$ cat src/rtl/cpu15_pkg.sv
// Shared definitions for the 15-bit CPU: sequencer state encoding and default widths.
// Used by the sequencer, the fetch/decode stages and the testbench.
// No logic; types and constants only.
package cpu15_pkg;

  localparam int PC_WIDTH_DEF  = 8;
  localparam int CNT_WIDTH_DEF = 16;

  typedef enum logic [2:0] {
    ST_IDLE   = 3'd0,
    ST_FETCH  = 3'd1,
    ST_DECODE = 3'd2,
    ST_EXEC   = 3'd3,
    ST_WBACK  = 3'd4,
    ST_HALT   = 3'd5
  } seq_state_e;

endpackage

$ cat src/rtl/cpu15_sequencer.sv
// Phase controller: steps fetch/decode/exec/writeback with one-hot enables, owns P_COUNT and RETIRED.
// Latency: 4 cycles per unstalled instruction; first EN_FT one cycle after START is sampled high.
// Backpressure: STALL holds the current phase and its strobe. Optional macro CPU15_SINGLE_STEP_EN adds STEP.
module cpu15_sequencer
  import cpu15_pkg::*;
#(
  parameter int PC_WIDTH  = PC_WIDTH_DEF,
  parameter int CNT_WIDTH = CNT_WIDTH_DEF
) (
  input  logic                 CLK,
  input  logic                 RST_N,
  input  logic                 START,
  input  logic                 STALL,
  input  logic                 JMP_EN,
  input  logic [PC_WIDTH-1:0]  JMP_ADDR,
  input  logic                 HLT_REQ,
`ifdef CPU15_SINGLE_STEP_EN
  input  logic                 STEP,
`endif
  output logic                 EN_FT,
  output logic                 EN_DC,
  output logic                 EN_EX,
  output logic                 EN_WB,
  output logic [PC_WIDTH-1:0]  P_COUNT,
  output logic                 HALTED,
  output logic [CNT_WIDTH-1:0] RETIRED
);

  seq_state_e           state_q, state_d;
  logic [PC_WIDTH-1:0]  pc_q, pc_d;
  logic [CNT_WIDTH-1:0] retired_q, retired_d;
  logic                 go_idle;

`ifdef CPU15_SINGLE_STEP_EN
  logic step_q;
  // A STEP rising edge or START releases IDLE; every completed instruction returns to IDLE.
  assign go_idle = START | (STEP & ~step_q);
`else
  assign go_idle = START;
`endif

  // State, program counter and retire counter registers.
  always_ff @(posedge CLK or negedge RST_N) begin
    if (!RST_N) begin
      state_q   <= ST_IDLE;
      pc_q      <= '0;
      retired_q <= '0;
`ifdef CPU15_SINGLE_STEP_EN
      step_q    <= 1'b0;
`endif
    end else begin
      state_q   <= state_d;
      pc_q      <= pc_d;
      retired_q <= retired_d;
`ifdef CPU15_SINGLE_STEP_EN
      step_q    <= STEP;
`endif
    end
  end

  // Next-state logic; the PC and retire count only move when an instruction leaves WBACK.
  always_comb begin
    state_d   = state_q;
    pc_d      = pc_q;
    retired_d = retired_q;
    unique case (state_q)
      ST_IDLE: begin
        if (go_idle) state_d = ST_FETCH;
      end
      ST_FETCH: begin
        if (!STALL) state_d = ST_DECODE;
      end
      ST_DECODE: begin
        if (!STALL) state_d = ST_EXEC;
      end
      ST_EXEC: begin
        if (!STALL) state_d = ST_WBACK;
      end
      ST_WBACK: begin
        if (!STALL) begin
          retired_d = retired_q + CNT_WIDTH'(1);
          if (HLT_REQ) begin
            // Halt beats a simultaneous jump; PC keeps the hlt address.
            state_d = ST_HALT;
          end else begin
            if (JMP_EN) pc_d = JMP_ADDR;
            else        pc_d = pc_q + PC_WIDTH'(1);
`ifdef CPU15_SINGLE_STEP_EN
            state_d = ST_IDLE;
`else
            state_d = ST_FETCH;
`endif
          end
        end
      end
      ST_HALT: begin
        state_d = ST_HALT;
      end
      default: begin
        state_d = ST_IDLE;
      end
    endcase
  end

  // Moore outputs decoded straight from the state register.
  always_comb begin
    EN_FT   = (state_q == ST_FETCH);
    EN_DC   = (state_q == ST_DECODE);
    EN_EX   = (state_q == ST_EXEC);
    EN_WB   = (state_q == ST_WBACK);
    HALTED  = (state_q == ST_HALT);
    P_COUNT = pc_q;
    RETIRED = retired_q;
  end

endmodule
$ cat config.mk
export PLATFORM = asap7
export DESIGN_NAME = cpu15_sequencer
export DESIGN_NICKNAME = d
export VERILOG_FILES = /design/src/rtl/cpu15_pkg.sv /design/src/rtl/cpu15_sequencer.sv
export SDC_FILE = /design/constraint.sdc
export NUM_CORES = 1
export LEC_CHECK = 0
export BUFFER_PORTS_ARGS = -buffer_cell BUFx2_ASAP7_75t_R
export CELL_PAD_IN_SITES_DETAIL_PLACEMENT = 1
export CELL_PAD_IN_SITES_GLOBAL_PLACEMENT = 1
export CORE_MARGIN = 2.5
export CORE_UTILIZATION = 43
export CORNER = BC
export DETAILED_ROUTE_END_ITERATION = 6
export MAX_ROUTING_LAYER = M5
export PLACE_DENSITY_LB_ADDON = 0.1
export SYNTH_ARGS = -nofsm -noshare
export SYNTH_HDL_FRONTEND = slang
export SYNTH_SLANG_ARGS = --single-unit
$ cat constraint.sdc
# times in ps, capacitances in fF
create_clock -name CLK -period 240 [get_ports CLK]
set_input_delay 24 -clock CLK [delete_from_list [all_inputs] [get_ports CLK]]
set_output_delay 24 -clock CLK [all_outputs]
set_load 2 [all_outputs]
==> metrics.csv <==
stage,metric,value,unit
synthesis,mean area per synthesized cell,0.143,µm²
sta,final-report setup violation count,0,
clock_tree,hold buffers post-CTS,2,
die,initial cell density of the core,45.4,%
status,outcome,"complete, no violations",
cells_and_area,Area Growth Syn to Fin,23.5,%
cells_and_area,fraction of final layout cells sized beyond drive strength 1,33.0,%
sta,actual transition at the worst max-transition pin,90.8,ps
critical_path,kind of start point of the critical path,flip-flop,
sta,Clock Skews,3.74,ps
die,placeable core region,51.2,µm²
sta,final number of max-transition violations,0,
placement,Area after DPL,28.3,µm²
die,Die Y-Extent,12.4,µm
cells_and_area,Post-layout nets,245,
cells_and_area,number of non-filler instances in the completed layout,282,
sta,relative slew slack,71.6,%
global_route,first-pass GRT wire length,843,µm
drt,count of TritonRoute iterations in the first routing pass,2,
sta,fin crit share,82.8,%
flow_run,MaxCap Viol Count,0,
drt,drt total wl,536,µm
critical_path,slack of the worst reg-to-reg path,41,ps
die,IO Count,43,
drt,Routed WL per cell,1.90,µm
clock_tree,# Post-CTS Setup Buffers,0,
critical_path,endpoint class of the critical path,flip-flop,
die,standard-cell row count,26,
synthesis,"Seq/Total Area, Yosys",44.0,%
synthesis,warning count from the yosys run,1,
drt,M3 routed wirelength,281,µm
global_route,global routing usage summed across all routing layers,5.56,%
pwr,Final Power,0.749,mW
synthesis,Synth Instances,163,
drt,routed length on M2,172,µm
global_route,largest net degree at the start of global routing,28,
placement,count of input and output buffers,42,
clock_tree,"CTS clk-pin slew, worst paths",33,ps
drt,vias per std cell,6.10,
global_route,remaining global-route overflow,0,
drt,antenna-violating nets left,0,
clock_tree,root buffer cell,BUFx2,
cells_and_area,"final std cell area, no fill",28.7,µm²
cells_and_area,Antenna diodes,0,
clock_tree,number of clock sinks seen by CTS,27,
sta,final hold viol count,0,
synthesis,count of cell types in the netlist,29,
clock_tree,TritonCTS Buffers,3,
critical_path,Critical Path Fanout Max,15,
critical_path,kind of critical path,flip-flop to flip-flop,
pwr,leakage dissipation,13.8,nW
sta,final total negative setup slack,0,ps
placement,Detailed Place HPWL,438,µm
global_route,number of global-route vias before repair,1704,
drt,first-iteration detailed-routing DRC count,69,
sta,max frequency,5030,MHz
synthesis,Seq cells post-synth,27,
sta,final worst path period need,199,ps
die,DIE AREA,153,µm²
critical_path,CP arrival,225,ps
sta,Min Hold Slack,4.66,ps
clock_tree,Bufs on Longest Clock Path,2,
placement,placed cell count,276,
drt,M4 routed WL,65,µm
sta,setup repair after global routing missed its margin,no,
pwr,power density over the cells,26100,nW/µm²
placement,gpl congestion,0.591,
drt,number of vias in the routed layout,1720,
pwr,peak ir drop on the vdd network,0.00453,V
drt,remaining design rule violation count,0,
synthesis,area of the mapped netlist,23.2,µm²
clock_tree,clock tree from TritonCTS,built,
clock_tree,post-CTS sizing,0,
clock_tree,clock insertion delay at the later pin of the skew report,37,ps
min_path,Hold Crit Class,input pin to asynchronous set/reset pin,
die,x dimension of the die,12.4,µm
critical_path,required time of the critical path,266,ps
clock_tree,H-tree Lvls,1,
==> through the flow <==
stage / utilization, % / setup slack, ps
2_1_floorplan: - / 58.0
3_3_place_gp: 55.2 / 49.0
3_5_place_dp: 55.2 / 46.0
4_1_cts: 56.1 / 42.1
5_1_grt: 56.1 / 37.7
6_report: 56.1 / 41.2
==> kinds of logic (layout without fill, tap and decap cells) <==
logic type                after synthesis  after routing  synth area share, %
AOI/OAI and AO/OA                      31             31                 14.1
xor gates and xnor gates               15             15                 10.8
buffers and inverters                  41             82                 10.2
DFF                                    27             27                 44.0
other                                   1             27                0.188
and+or+nand+nor                        48             48                 20.7
==> layer usage <==
| layer | GRT usage (%) | part of all wire (%) | vias up |
|---|---|---|---|
| M7 | - | 0 | - |
| M2 | 7.53 | 32 | 973 |
| M5 | 1.02 | 3.2 | 0 |
| M3 | 9.38 | 52 | 72 |
| M1 | - | - | 652 |
| M6 | - | 0 | 0 |
| M4 | 2.74 | 12 | 23 |
==> where the power goes <==
part           internal [mW]  switching (mW)
Combinational          0.179           0.190
Sequential             0.240          0.0666
Clock                 0.0225          0.0502
==> layout make-up <==
type                    instances  area [µm²]
clock buffers                   4       0.292
inverters                      31        1.41
flip-flops and latches         27        10.2
multi-input cells              94        10.6
repair buffers                 47        3.47
tie cells                      27        1.18
fillers                       384        22.5
well taps                      52        1.52
==> critical path: stages (launching register included) <==
cell	delay, ps
DFFASRHQNx1	57
INVx5	9
OR5x2	59
OR3x4	39
XNOR2x2	21
==> cells in the mapped netlist, drive strengths merged <==
library cell  number  area share [%]
INV               31             6.1
DFFASRHQN         27              44
XNOR2             15              11
AO21              11             4.1
OR3               11             4.7
BUF               10             4.1
OR4               10             4.5
AND3               9             3.4
OAI21              7             3.5
OR5                7             3.6
AO32               4             2.0
OA21               4             1.8
AND2               3             1.1
NOR2               3             1.1
NAND2              2            0.75
OA211              2             1.0
AND4               1            0.50
AO22               1            0.56
AOI21              1            0.50
AOI22              1            0.63
NOR3               1            0.69
OR2                1            0.38
TIEHI              1            0.19
==> cells in the final DEF (no fill, tap or decap), types with 2 or more instances in the layout <==
| cell type | Yosys | routed |
|---|---|---|
| BUFx2 | 7 | 48 |
| INVx1 | 30 | 30 |
| DFFASRHQNx1 | 27 | 27 |
| TIEHIx1 | 1 | 27 |
| AO21x1 | 11 | 11 |
| AND3x1 | 9 | 9 |
| OR4x1 | 9 | 9 |
| OR3x1 | 8 | 8 |
| XNOR2x2 | 8 | 8 |
| OAI21x1 | 7 | 7 |
| XNOR2x1 | 7 | 7 |
| OR5x1 | 6 | 6 |
| AO32x1 | 4 | 4 |
| OA21x2 | 4 | 4 |
| NOR2x1 | 3 | 3 |
| OR3x4 | 3 | 3 |
| AND2x2 | 3 | 3 |
| BUFx3 | 0 | 3 |
| NAND2x1 | 2 | 2 |
| OA211x2 | 2 | 2 |
==> final timing paths <==
path / start / end / depth (start not counted)
hold / removal: RST_N / RETIRED[3] / 2
max in group asynchronous: RST_N / P_COUNT[2] / 2
setup / recovery: state_q[0] / RETIRED[9] / 4
min in group CLK: HLT_REQ / state_q[2] / 3
setup reg to reg: state_q[0] / RETIRED[9] / 4
hold reg to reg: RETIRED[15] / RETIRED[15] / 2
==> registers in the layout, summed over array words and instances (netlist names) <==
name,cells
P_COUNT,8
state_q,3
RETIRED,16
Power figures use the tool's default switching activity.
